<file path="src/rtl/sap_core.sv">
// SAP-style CPU core: PC, A/B, IR, MAR, RAM, ALU+flags, variable-length microcode, one T-state per step_en edge.
// Latency 3-5 enabled edges per instruction; step_en stalls the sequencer, prog_mode holds it cleared.
module sap_core #(
    parameter int DATA_W = 8,
    parameter int ADDR_W = 4
) (
    input  logic              clk,
    input  logic              rst,
    input  logic              step_en,
    input  logic              prog_mode,
    input  logic              prog_we,
    input  logic [ADDR_W-1:0] prog_addr,
    input  logic [DATA_W-1:0] prog_data,
    output logic [DATA_W-1:0] out_data,
    output logic              out_valid,
    output logic              halted,
    output logic              cf,
    output logic              zf,
    output logic [ADDR_W-1:0] pc_dbg
);
    typedef enum logic [2:0] {T0, T1, T2, T3, T4} tstate_t;

    localparam logic [3:0] OP_LDA = 4'h1, OP_ADD = 4'h2, OP_SUB = 4'h3, OP_STA = 4'h4;
    localparam logic [3:0] OP_LDI = 4'h5, OP_JMP = 4'h6, OP_JC  = 4'h7, OP_JZ  = 4'h8;
    localparam logic [3:0] OP_ADI = 4'h9, OP_SBI = 4'hA, OP_OUT = 4'hE, OP_HLT = 4'hF;

    logic [DATA_W-1:0] ram_q [2**ADDR_W];
    logic [ADDR_W-1:0] pc_q, mar_q, ir_arg_q;
    logic [3:0]        ir_op_q;
    logic [DATA_W-1:0] a_q, b_q, out_q;
    logic              cf_q, zf_q, outv_q, halt_q;
    tstate_t           t_q, t_d, t_last;

    logic [DATA_W-1:0] ram_rd, imm, b_eff, ram_wd;
    logic [DATA_W:0]   alu_sum;
    logic [ADDR_W-1:0] ram_wa;
    logic              is_sub, advance, ram_we;

    // Only opcode and operand are kept; the bits between them are ignored.
    assign ram_rd  = ram_q[mar_q];
    assign imm     = {{(DATA_W-ADDR_W){1'b0}}, ir_arg_q};
    assign is_sub  = (ir_op_q == OP_SUB) || (ir_op_q == OP_SBI);
    assign b_eff   = is_sub ? ~b_q : b_q;
    assign alu_sum = {1'b0, a_q} + {1'b0, b_eff} + {{DATA_W{1'b0}}, is_sub};
    assign advance = step_en && !halt_q;

    always_comb begin
        case (ir_op_q)
            OP_LDA, OP_STA, OP_ADI, OP_SBI: t_last = T3;
            OP_ADD, OP_SUB:                 t_last = T4;
            default:                        t_last = T2;
        endcase
        t_d = (t_q == t_last) ? T0 : tstate_t'(t_q + 3'd1);
    end

    always_comb begin
        ram_we = 1'b0;
        ram_wa = mar_q;
        ram_wd = a_q;
        if (rst) begin
            if (prog_mode) begin
                ram_we = prog_we;
                ram_wa = prog_addr;
                ram_wd = prog_data;
            end else begin
                ram_we = advance && (t_q == T3) && (ir_op_q == OP_STA);
            end
        end
    end

    always_ff @(posedge clk) begin
        if (ram_we) ram_q[ram_wa] <= ram_wd;
    end

    always_ff @(posedge clk) begin
        outv_q <= 1'b0;
        if (!rst) begin
            pc_q <= '0; mar_q <= '0; ir_op_q <= '0; ir_arg_q <= '0;
            a_q <= '0; b_q <= '0; out_q <= '0;
            cf_q <= 1'b0; zf_q <= 1'b0; halt_q <= 1'b0; t_q <= T0;
        end else if (prog_mode) begin
            pc_q <= '0; mar_q <= '0; ir_op_q <= '0; ir_arg_q <= '0;
            a_q <= '0; b_q <= '0;
            cf_q <= 1'b0; zf_q <= 1'b0; halt_q <= 1'b0; t_q <= T0;
        end else if (advance) begin
            t_q <= t_d;
            case (t_q)
                T0: mar_q <= pc_q;
                T1: begin
                    ir_op_q  <= ram_rd[DATA_W-1 -: 4];
                    ir_arg_q <= ram_rd[ADDR_W-1:0];
                    pc_q     <= pc_q + ADDR_W'(1);
                end
                T2: case (ir_op_q)
                    OP_LDA, OP_ADD, OP_SUB, OP_STA: mar_q <= ir_arg_q;
                    OP_LDI:         a_q <= imm;
                    OP_JMP:         pc_q <= ir_arg_q;
                    OP_JC:          if (cf_q) pc_q <= ir_arg_q;
                    OP_JZ:          if (zf_q) pc_q <= ir_arg_q;
                    OP_ADI, OP_SBI: b_q <= imm;
                    OP_OUT: begin
                        out_q  <= a_q;
                        outv_q <= 1'b1;
                    end
                    OP_HLT:         halt_q <= 1'b1;
                    default: ;
                endcase
                T3: case (ir_op_q)
                    OP_LDA:         a_q <= ram_rd;
                    OP_ADD, OP_SUB: b_q <= ram_rd;
                    OP_ADI, OP_SBI: begin
                        a_q  <= alu_sum[DATA_W-1:0];
                        cf_q <= alu_sum[DATA_W];
                        zf_q <= (alu_sum[DATA_W-1:0] == '0);
                    end
                    default: ;
                endcase
                T4: if (ir_op_q == OP_ADD || ir_op_q == OP_SUB) begin
                    a_q  <= alu_sum[DATA_W-1:0];
                    cf_q <= alu_sum[DATA_W];
                    zf_q <= (alu_sum[DATA_W-1:0] == '0);
                end
                default: ;
            endcase
        end
    end

    assign out_data  = out_q;
    assign out_valid = outv_q;
    assign halted    = halt_q;
    assign cf        = cf_q;
    assign zf        = zf_q;
    assign pc_dbg    = pc_q;
endmodule

</file>
<file path="config.mk">
export PLATFORM = asap7
export DESIGN_NAME = sap_core
export DESIGN_NICKNAME = d
export VERILOG_FILES = /design/src/rtl/sap_core.sv
export SDC_FILE = /design/constraint.sdc
export NUM_CORES = 1
export LEC_CHECK = 0
export ABC_AREA = 1
export BUFFER_PORTS_ARGS = -buffer_cell BUFx2_ASAP7_75t_R
export CORE_MARGIN = 1.5
export CORE_UTILIZATION = 35
export CORNER = WC
export DETAILED_ROUTE_END_ITERATION = 10
export GPL_TIMING_DRIVEN = 0
export PLACE_DENSITY = 0.55
export SYNTH_ARGS = -nofsm -noshare
export SYNTH_HDL_FRONTEND = slang
export SYNTH_SLANG_ARGS = --single-unit
</file>
<file path="constraint.sdc">
# times in ps, capacitances in fF
create_clock -name clk -period 1340 [get_ports clk]
set_input_delay 268 -clock clk [delete_from_list [all_inputs] [get_ports clk]]
set_output_delay 268 -clock clk [all_outputs]
set_load 1 [all_outputs]
</file>
; Word level (Yosys, flattened, before mapping)
; Memories as Yosys holds them, arrays and structs flattened. A register that Yosys moved wholly into a read port is not among the register bits.
; Cells that the tools add are included.
[totals]
ff_bits = 47
mem_bits_rw = 128
word_cells = 109
mem_count = 1
[mem_list]
columns = memory, depth, word_bits, read_ports, rd_clocked_by_memory_dff, wr, line_no
row1 = ram_q, 16, 8, 1, 1, 1, 27  ; logic [DATA_W-1:0] ram_q [2**ADDR_W];
[op_classes]
addsub = 4
eq_ne = 27
muxes = 33
bitwise_logic = 5
n_reduce_logical = 27
[ops]
columns = operator, n
row1 = two-way mux 8 bit, 7
row2 = case mux 8 bit (2 select lines), 2
row3 = two-way mux 4 bit, 7
row4 = case mux 8 bit (3 select lines), 1
row5 = "equality test 4 bit, second input constant", 5
row6 = "equality test 4 x 3 -> 1 bit, second input constant", 4
row7 = case mux 4 bit (2 select lines), 2
row8 = case mux 4 bit (3 select lines), 1
row9 = AND reduction 4 bit, 3
row10 = OR reduction 4 bit, 3
row11 = AND reduction 5 bit, 2
row12 = adder 8 x 8 -> 9 bit, 1
row13 = adder 9 x 1 -> 9 bit, 1
row14 = two-way mux 1 bit, 9
row15 = "equality test 4 x 2 -> 1 bit, second input constant", 2
row16 = zero test 8 bit, 1
row17 = "inequality test 2 x 1 -> 1 bit, second input constant", 4
row18 = inverter 8 bit, 1
row19 = nonzero test 2 bit, 4
row20 = "equality test 3 x 2 -> 1 bit, second input constant", 2
row21 = "inequality test 3 bit, second input constant", 2
row22 = case mux 3 bit (2 select lines), 1
row23 = AND reduction 3 bit, 2
row24 = OR reduction 2 bit, 3
row25 = other kinds (18), 26

; Depth between registers and ports, before layout
; Gate-level depths: netlist (run 1).
[logic_depth]
ltp_word = 8
ltp_mapped = 17

; Worst setup path after synthesis (run 1)
; Ideal clock, no wire load.
[synth_timing]
path_kind = input to register
from = in rst
to = mem ram_q[13][6]
setup_ps = 9.3
arrival_ps = 656.9
required_time_ps = 1330.7
slack_ps = 673.8
path_stages = 10
n_path_buf = 2
cell_sequence = BUFx2 > AND2x2 > NOR2x1 > AO21x1 > INVx1 > AND3x1 > AND2x2 > BUFx2 > NOR2x1 > AO21x1
[synth_via]
elab_chain_len = 3
elab_cells_between_ends = 5
classes_between = 5 x mux
[synth_rtl]
columns = item, line_no
row1 = from (decl), 8  ; input logic rst,
row2 = two-way mux 1 bit, 60  ; if (rst) begin
row3 = two-way mux 1 bit, 72  ; if (ram_we) ram_q[ram_wa] <= ram_wd;
row4 = two-way mux 1 bit (implied by the code), 72
row5 = to (decl), 27
; Several ways; a longest one is shown, not always the timed one.

; Worst setup path after layout (run 1)
[layout_timing]
from = reg ir_op_q[1]
to = reg a_q[6]
[layout_via]
elab_chain_len = 7
elab_cells_between_ends = 19
classes_between = 2 x add/sub / 9 x eq/ne / 4 x mux / 4 x reduce/logical
[layout_rtl]
columns = item, line_no
row1 = from (decl), 29  ; logic [3:0] ir_op_q;
row2 = from (signal assigned), 90  ; ir_op_q <= ram_rd[DATA_W-1 -: 4];
row3 = equality test 4 x 2 -> 1 bit or equality test 4 bit (tied branches), "42, 118, 108"
row4 = logical OR 1 bit, 42  ; assign is_sub = (ir_op_q == OP_SUB) || (ir_op_q == OP_SBI);
row5 = two-way mux 8 bit, 43  ; assign b_eff = is_sub ? ~b_q : b_q;
row6 = adder 8 x 8 -> 9 bit, 44  ; assign alu_sum = {1'b0, a_q} + {1'b0, b_eff} + {{DATA_W{1'b0}}, is_sub};
row7 = adder 9 x 1 -> 9 bit, 44
row8 = case mux 8 bit (2 select lines) or two-way mux 8 bit (tied branches), "108, 118"
row9 = case mux 8 bit (3 select lines), 87  ; case (t_q)
row10 = to (signal assigned), 96  ; OP_LDI: a_q <= imm;
row11 = to (signal assigned), 109  ; OP_LDA: a_q <= ram_rd;
row12 = to (signal assigned), 112  ; a_q <= alu_sum[DATA_W-1:0];
row13 = to (decl), 30  ; logic [DATA_W-1:0] a_q, b_q, out_q;
; Several ways; a longest one is shown, not always the timed one. The select of a mux whose other input is x is not followed.
; A chain may end at the register's enable or synchronous reset.

==> results.toml, run 1 <==
[route]
ant_nets = 0
drt_first_iter_violations = 203
firstDrtPassIters = 3
drc = 0
via_count = 9852
viasPerCell = 7.37
wire_per_inst_microns = 2.59
routed_wl_mm = 3.46

[sta]
fin_setup_tns_ps = 0
finalSetupViolCount = 0
whs_ps = 83.8
relSlewSlack_pct = 51.3
fin_skew_ps = 11.0
fin_crit_sh_pct = 47.8
worst-slew-pin-transition_ps = 156
min_period_ps = 641
rsz0062_at_grt = "false"
final_max_slew_viol_count = 0
fmax_ghz = 1.56
hold_viol = 0

[critical_path]
cp_max_fo = 10
start_kind = "flip-flop"
path_buf_inv = 4
cp_data_required_time_ps = 1462
end_kind = "flip-flop"
slowest_delay_ps = 82
cp_top_family = "simple AND/OR/NAND/NOR gates"
crit_type = "reg -> reg"
crit_arrival_ps = 762
cp_slowest_cell = "DFFHQNx1"
crit_chain = "BUFx6f, NOR2x2, INVx2, NOR2x1, NOR2x2, AOI21x1, INVx2, FAx1, INVx1, NOR3x1, OAI21x1, OAI21x1, XOR2x1, NOR2x1, OA21x2"

[synth]
yosys_register_bits = 179
post_synth.cell_area_avg_sq_um = 0.122
synthArstFlopShare_pct = 0
syn_nets = 1148
yosysWarnings = 1
netlist_area_sq_um = 137
synth_cells = 1130
synth_ff_type = "DFFHQNx1"
ys_types = 32
yosysSeqAreaShare_pct = 38.0

[clock_tree]
postCtsSetupRepairBufs = 0
cts_hold_repair.buffers = 0
clk_pin_slew_ps = 27
htree_num_levels = 4
cts-root-buf = "BUFx4"
cts_buffer_depth = 2
cts_made_buffers = 17
postCtsResizedCells = 0
clk_latency_ps = 133
clock-sinks = 179
cts_tree = "built"

[power]
leakagePower_nw = 1960
p_per_area_mw_per_mm2 = 2250
ir_drop_mv = 0.837

[die]
coreArea_sq_um = 384
io_pins = 33
die_area_sq_um = 521
start_util_pct = 35.8
die_y_microns = 22.8
die_w_microns = 22.8
row_count = 72

[finish]
antenna_cells = 0
area_delta_synth_final_pct = 9.88
seq_area_sq_um = 52.2
nFillCells = 1941
nets = 1198
layout_commonest_cell = "AO21x1"
drive_gt1_share_pct = 21.6
fin_cells = 1336
mostFrequentLayoutCells = "AO21x1, NOR2x1, DFFHQNx1"
multi_input_area_sq_um = 75.3

[placed_design]
dpl.hpwl_mm = 2.50
place_congestion = 0.572
place_inst = 1305
portBuffers = 31

[flow_run]
maxCapViolCount = 0

[global_route]
grt_max_degree = 18
grt-ovfl-total = 0
track_usage_pct = 7.88
first_global_vias = 8767
grt_pass1_wl_mm = 5.09

[run_status]
status = "completed"

[worst_hold_path]
hold_path_class = "reg -> reg"
==> worst paths after layout <==
| check | start | endpoint | slack (ps) | cells past startpoint |
|---|---|---|---|---|
| worst max-delay path | ir_op_q[1] | a_q[6] | 699 | 15 |
| worst min-delay path | mar_q[3] | flip-flop | 84 | 1 |
| worst max register to register | ir_op_q[1] | a_q[6] | 699 | 15 |
| worst min register to register | mar_q[3] | flip-flop | 84 | 1 |
==> stage by stage <==
step	total power, mW	util, %	cell area [sq um]	setup WS (ps)
floorplan	0.215	-	137	674
global placement	0.224	37.5	144	595
global route	0.348	39.3	151	670
finish	0.340	39.3	151	699
detailed placement	0.224	37.5	144	596
CTS	0.341	39.3	151	700
==> logic make-up (layout without fill, tap and decap cells) <==
family          Yosys count  after routing  share of synthesized area [%]
fa+ha+maj                 1              1                          0.149
flops                   179            179                           38.0
compound gates          441            441                           31.3
xor+xnor                  6              6                          0.711
simple gates            340            340                           22.6
buf+inv                 163            225                           7.26
==> sequential cells by signal, indices dropped and copies added (netlist names), 4 cells and up, named ones only <==
signal / count
ir_arg_q: 4
b_q: 8
ram_q: 128
out_data: 8
a_q: 8
ir_op_q: 4
pc_dbg: 4
mar_q: 4
==> layer usage <==
layer	vias to the layer above	wire length, microns	part of all wire (%)	track usage, %
M5	0	55	1.6	1.41
M1	3872	-	-	-
M2	5515	1470	42	18.6
M4	63	195	5.6	1.70
M7	-	0	0	0
M3	402	1740	50	16.4
M6	0	0	0	0
==> power by group <==
part	switching (mW)	total (mW)	internal (mW)
clock network	0.0533	0.120	0.0667
registers	0.0107	0.161	0.150
logic	0.0256	0.0582	0.0313
total	0.0896	0.340	0.248
==> cell usage after synthesis, types with 3 or more instances <==
library cell | count | area [sq um]
NOR2x2 | 5 | 0.729
AOI221x1 | 3 | 0.612
BUFx6f | 4 | 0.583
AO32x1 | 4 | 0.467
NAND2x1 | 56 | 4.90
INVx2 | 8 | 0.467
XOR2x2 | 4 | 0.642
OA21x2 | 47 | 4.80
AND2x2 | 31 | 2.71
NOR2x1 | 179 | 15.7
OR3x1 | 27 | 2.36
INVx1 | 78 | 3.41
AOI211x1 | 3 | 0.525
OA211x2 | 15 | 1.75
OAI21x1 | 20 | 2.33
AOI21x1 | 69 | 8.05
BUFx2 | 72 | 5.25
NAND3x1 | 7 | 1.12
NAND2x2 | 5 | 0.729
AND3x1 | 25 | 2.19
AO21x1 | 279 | 24.4
DFFHQNx1 | 179 | 52.2
==> final cells by class <==
cell class / instances / share of cell area, %
well taps: 144 / 2.78
plain buffers: 77 / 4.04
inverters: 86 / 2.57
clock inverters: 9 / 1.40
multi-input cells: 788 / 49.8
clock buffers: 22 / 3.31
repair buffers: 31 / 1.50
flip-flops and latches: 179 / 34.6
(Power assumes the default switching activity.)
==> inputs of run 2 (changes only) <==
Clock period 1340 ps to 625 ps, I/O delays scaled along.
==> run 2 against run 1 <==
Against the previous run:
- clock skew down 1.1 ps
- sequential power grew 110%
- clock-buffer cell count is the same
- combinational power is 110% higher
- total power rose by 110%
- sequential share of layout area is 0.35 points lower
- first-iteration DRC count increased by 3.0%
- via count rose by 0.12%
- critical path depth unchanged
==> results.toml, run 2 (synthesis results as in run 1) <==
[run_status]
status = "completed"

[placed_design]
portBuffers = 31
dpl.hpwl_mm = 2.50
place_inst = 1305
place_congestion = 0.572

[die]
die_w_microns = 22.8
die_area_sq_um = 521
start_util_pct = 35.8
row_count = 72
coreArea_sq_um = 384
io_pins = 33
die_y_microns = 22.8

[finish]
nFillCells = 1943
drive_gt1_share_pct = 22.9
area_delta_synth_final_pct = 11.0
nets = 1219
largest_reg_flops = 128
fin_cells = 1357
antenna_cells = 0
largest-register = "ram_q"
layout_commonest_cell = "AO21x1"
mostFrequentLayoutCells = "AO21x1, NOR2x1, DFFHQNx1"

[critical_path]
crit_type = "reg -> reg"
startpoint = "ir_op_q[3]"
start_kind = "flip-flop"
cp_max_fo = 6
end_kind = "flip-flop"
cp_data_required_time_ps = 746
r2r_start = "ir_op_q[3]"
crit_arrival_ps = 719

[clock_tree]
clk_pin_slew_ps = 27
cts_hold_repair.buffers = 0
cts_buffer_depth = 2
cts-root-buf = "BUFx4"
cts_made_buffers = 17
htree_num_levels = 4
clk_latency_ps = 131
clock-sinks = 179
postCtsResizedCells = 0
cts_tree = "built"

[route]
wire_per_inst_microns = 2.55
drc = 0
via_count = 9864
drt_first_iter_violations = 209
ant_nets = 0
viasPerCell = 7.27
routed_wl_mm = 3.46
firstDrtPassIters = 4

[sta]
rsz0062_at_grt = "false"
min_period_ps = 598
hold_viol = 0
worst-slew-pin-transition_ps = 156
finalSetupViolCount = 0
whs_ps = 79.8
fmax_ghz = 1.67
relSlewSlack_pct = 51.3
final_max_slew_viol_count = 0
fin_crit_sh_pct = 95.7
fin_skew_ps = 9.89
fin_setup_tns_ps = 0

[global_route]
grt_pass1_wl_mm = 5.10
track_usage_pct = 7.89
grt_max_degree = 18
grt-ovfl-total = 0
first_global_vias = 8782

[worst_hold_path]
min_from = "step_en"
hold_path_class = "in -> reg"

[power]
leakagePower_nw = 2000
ir_drop_mv = 1.78
p_per_area_mw_per_mm2 = 4760
power_mw = 0.726

[flow_run]
maxCapViolCount = 0
==> run 2: stage by stage <==
| step | util [%] | area, sq um | worst slack (ps) |
|---|---|---|---|
| 3_5_place_dp | 37.5 | 144 | -10.5 |
| 2_1_floorplan | - | 137 | 35.6 |
| 5_1_grt | 39.7 | 153 | 4.91 |
| 4_1_cts | 39.4 | 151 | 7.47 |
| 6_report | 39.7 | 153 | 26.7 |
| 3_3_place_gp | 37.5 | 144 | -5.44 |
==> run 2: timing repair <==
item                                    CTS  global route
setup buffers                             3            18
pin swaps                                 1             7
endpoints found under the setup margin    3             3
==> run 2: metal layers <==
metal	vias up	wire, microns	GRT usage [%]
M1	3914	-	-
M2	5513	1470	18.6
M3	380	1740	16.4
M4	57	194	1.70
M5	0	59	1.41
M6	0	0	0
M7	-	0	0
==> run 2: area by class of cell <==
class	count	area, sq um	share of cell area [%]
buffer	77	6.09	4.00
sequential	179	52.2	34.2
tap	144	4.20	2.75
clock buffer	22	5.00	3.28
timing repair buffer	52	3.79	2.48
inverter	86	3.88	2.54
multi-input combinational	788	75.3	49.3
clock inverter	9	2.11	1.39
==> run 2: report_power, final <==
part | total, mW | internal, mW | switching (mW) | leakage [nW]
Sequential | 0.346 | 0.322 | 0.0229 | 547
Combinational | 0.123 | 0.0672 | 0.0549 | 1330
Clock | 0.257 | 0.143 | 0.114 | 126
==> run 2: critical path, stage by stage (launching register included) <==
cell,delay (ps)
DFFHQNx1,81
BUFx6f,39
AND2x4,36
NAND2x2,32
NAND2x2,25
BUFx2,33
BUFx2,40
NAND2x2,28
INVx1,22
OAI21x1,33
NAND2x1,30
OR2x2,42
OAI21x1,31
XOR2x1,50
NOR2x1,24
OA21x2,40
==> run 2: path summary, 6_finish.rpt <==
check         endpoint  slack [ps]  cells past startpoint
max             a_q[6]          27                     15
min             t_q[1]          80                      5
max reg2reg     a_q[6]          27                     15
min reg2reg  flip-flop          84                      1
==> inputs of run 3 (changes only) <==
Settings changed: ABC_AREA 1 to default, TNS_END_PERCENT from default to 100.
==> run 3 against run 2 <==
Against the previous run:
- the run now ends with negative setup slack unresolved
- worst hold slack got worse by 45 ps
- highest routed layer unchanged
- clock power is 11% lower
- first-iteration DRC count rose by 39%
==> results.toml, run 3 <==
[power]
p_int_mw = 0.561
ir_drop_mv = 2.01
power_mw = 0.771
p_sw_mw = 0.207
comb_power_share_pct = 23.2
leakagePower_nw = 2190
p_per_area_mw_per_mm2 = 4790
power_frac_clock_pct = 29.8
power_frac_seq_pct = 47.0
p_sw_share_pct = 26.9

[critical_path]
start_kind = "flip-flop"
crit_type = "reg -> reg"
end_kind = "flip-flop"
cp_data_required_time_ps = 739
crit_arrival_ps = 749
cp_max_fo = 4

[sta]
setup_slack_ps = -9.83
fmax_ghz = 1.58
whs_ps = 35.0
relSlewSlack_pct = 51.9
fin_crit_sh_pct = 102
finalSetupViolCount = 3
min_period_ps = 635
final_max_slew_viol_count = 0
worst-slew-pin-transition_ps = 154
fin_skew_ps = 9.95
rsz0062_at_grt = "true"
hold_viol = 0

[die]
row_count = 75
die_w_microns = 23.5
start_util_pct = 35.5
die_y_microns = 23.5
die_area_sq_um = 551
io_pins = 33
coreArea_sq_um = 413

[route]
wl_m4_microns = 273
dr_wl_m3_mm = 1.95
drt-m2-wl_mm = 1.59
drt_first_iter_violations = 290
routed_wl_mm = 3.87
via_count = 11169
wire_per_inst_microns = 2.71
ant_nets = 0
firstDrtPassIters = 5
viasPerCell = 7.81
drc = 0

[clock_tree]
cts_tree = "built"
htree_num_levels = 4
cts_made_buffers = 17
cts_buffer_depth = 2
clk_latency_ps = 133
clk_pin_slew_ps = 28
clock-sinks = 179
cts-root-buf = "BUFx4"

[synth]
yosysSeqAreaShare_pct = 35.6
ys_types = 39
synth_cells = 1201
synth-compound-area-share_pct = 32.0
netlist_area_sq_um = 147
synth_area_leaders = "DFFHQNx1, NAND2x1, OA21x2, AO21x1, OA211x2"
synth.most_common_cell = "NAND2x1"
synth_largest_area_cell = "DFFHQNx1"
synth_common_cells = "NAND2x1, DFFHQNx1, OA21x2"
syn_nets = 1219
yosys.area.top_type_share_pct = 35.6
synth_comb_area_leader = "compound AO/OA/AOI/OAI gates"
yosys_register_bits = 179
synth_ff_type = "DFFHQNx1"
synthArstFlopShare_pct = 0
yosysWarnings = 1
synth-simple-area-share_pct = 21.0
synthAdderAreaFrac_pct = 0.318
post_synth.cell_area_avg_sq_um = 0.122
synth_xor_area_share_pct = 1.88

[run_status]
status = "finished with violations"
violations = "negative setup slack"

[placed_design]
place_inst = 1383
pre_cts_ws_ps = -47.0
portBuffers = 32
place_congestion = 0.577
dpl.hpwl_mm = 2.79

[finish]
area_delta_synth_final_pct = 9.76
fin_cells = 1431
antenna_cells = 0
largest_reg_flops = 128
nFillCells = 2038
mostFrequentLayoutCells = "DFFHQNx1, NAND2x1, OA21x2"
layout_commonest_cell = "DFFHQNx1"
nets = 1286
largest-register = "ram_q"
drive_gt1_share_pct = 40.7

[global_route]
grt_max_degree = 17
track_usage_pct = 8.32
grt_pass1_wl_mm = 5.69
grt-ovfl-total = 0
first_global_vias = 9615

[flow_run]
maxCapViolCount = 0

[worst_hold_path]
hold_path_class = "in -> reg"
run 3: cell types whose count changed after synthesis, sizes merged, moves of 49 or more:
cell	before	now
NOR2	184	27
OA21	47	149
AO21	279	128
AOI21	69	20
NAND2	61	183
OA211	15	90
run 3: cell type report:
type                    instances  area [sq um]  area share, %
plain buffers                 113          8.66           5.38
clock buffers                  22          4.32           2.68
clock inverters                10          1.49          0.923
inverters                     112          4.93           3.06
multi-input cells             797          81.5           50.6
flip-flops and latches        179          52.2           32.4
well taps                     150          4.37           2.72
repair buffers                 48          3.57           2.22
run 3: path summary, 6_finish.rpt:
check | startpoint | to | slack (ps) | depth (start not counted)
max | ir_op_q[0] | zf | -10 | 11
min reg2reg | ram_q[13][6] | ram_q[13][6] | 80 | 1
min | prog_mode | out_valid | 35 | 3
max reg2reg | ir_op_q[0] | zf | -10 | 11
run 3: cell families (layout without fill, tap and decap cells):
| logic type | after synthesis | after routing |
|---|---|---|
| AOI/OAI and AO/OA | 434 | 434 |
| and+or+nand+nor | 343 | 343 |
| buffers and inverters | 225 | 305 |
| DFF | 179 | 179 |
| xor gates and xnor gates | 17 | 17 |
| adders and majority gates | 3 | 3 |
run 3: timing repair:
item / CTS / global route
endpoints found under the setup margin: 13 / 50
cloned: 0 / 0
hold buffers: 0 / 0
pin swaps: 5 / 7
gates resized for setup: 4 / 15
hold endpoints to repair: 0 / 0
setup buffers: 11 / 5
run 3: critical path: stages, from the launching register on:
cell and delay (ps):
DFFHQNx1 89, BUFx3 37, XOR2x2 57, AND4x1 56
OR2x2 39, FAx1 37, OA211x2 72, OR3x1 56
OA21x2 34, XOR2x2 43, OR5x1 76, OAI21x1 20
run 3: layer usage:
layer | vias up | global-route usage (%) | part of all wire [%]
M7 | - | 0 | 0
M5 | 0 | 1.56 | 1.4
M4 | 53 | 1.88 | 7.0
M6 | 0 | 0 | 0
M1 | 4233 | - | -
M3 | 525 | 17.2 | 50
M2 | 6358 | 19.7 | 41
run 3: through the flow:
step	setup TNS [ps]	instance area [sq um]	utilization [%]
floorplan	-7.72	147	-
global placement	-789	153	37.1
detailed placement	-797	153	37.1
CTS	-15.7	160	38.8
global route	-76.4	161	39.0
finish	-23.9	161	39.0
run 3: power groups by stage:
stage                     Clock [mW]  Sequential [mW]  Combinational (mW)
final                          0.229            0.362               0.179
after global routing           0.241            0.364               0.187
after CTS                      0.233            0.363               0.178
after detailed placement           0            0.372               0.176
after global placement             0            0.372               0.176
after floorplan                    0            0.369               0.153
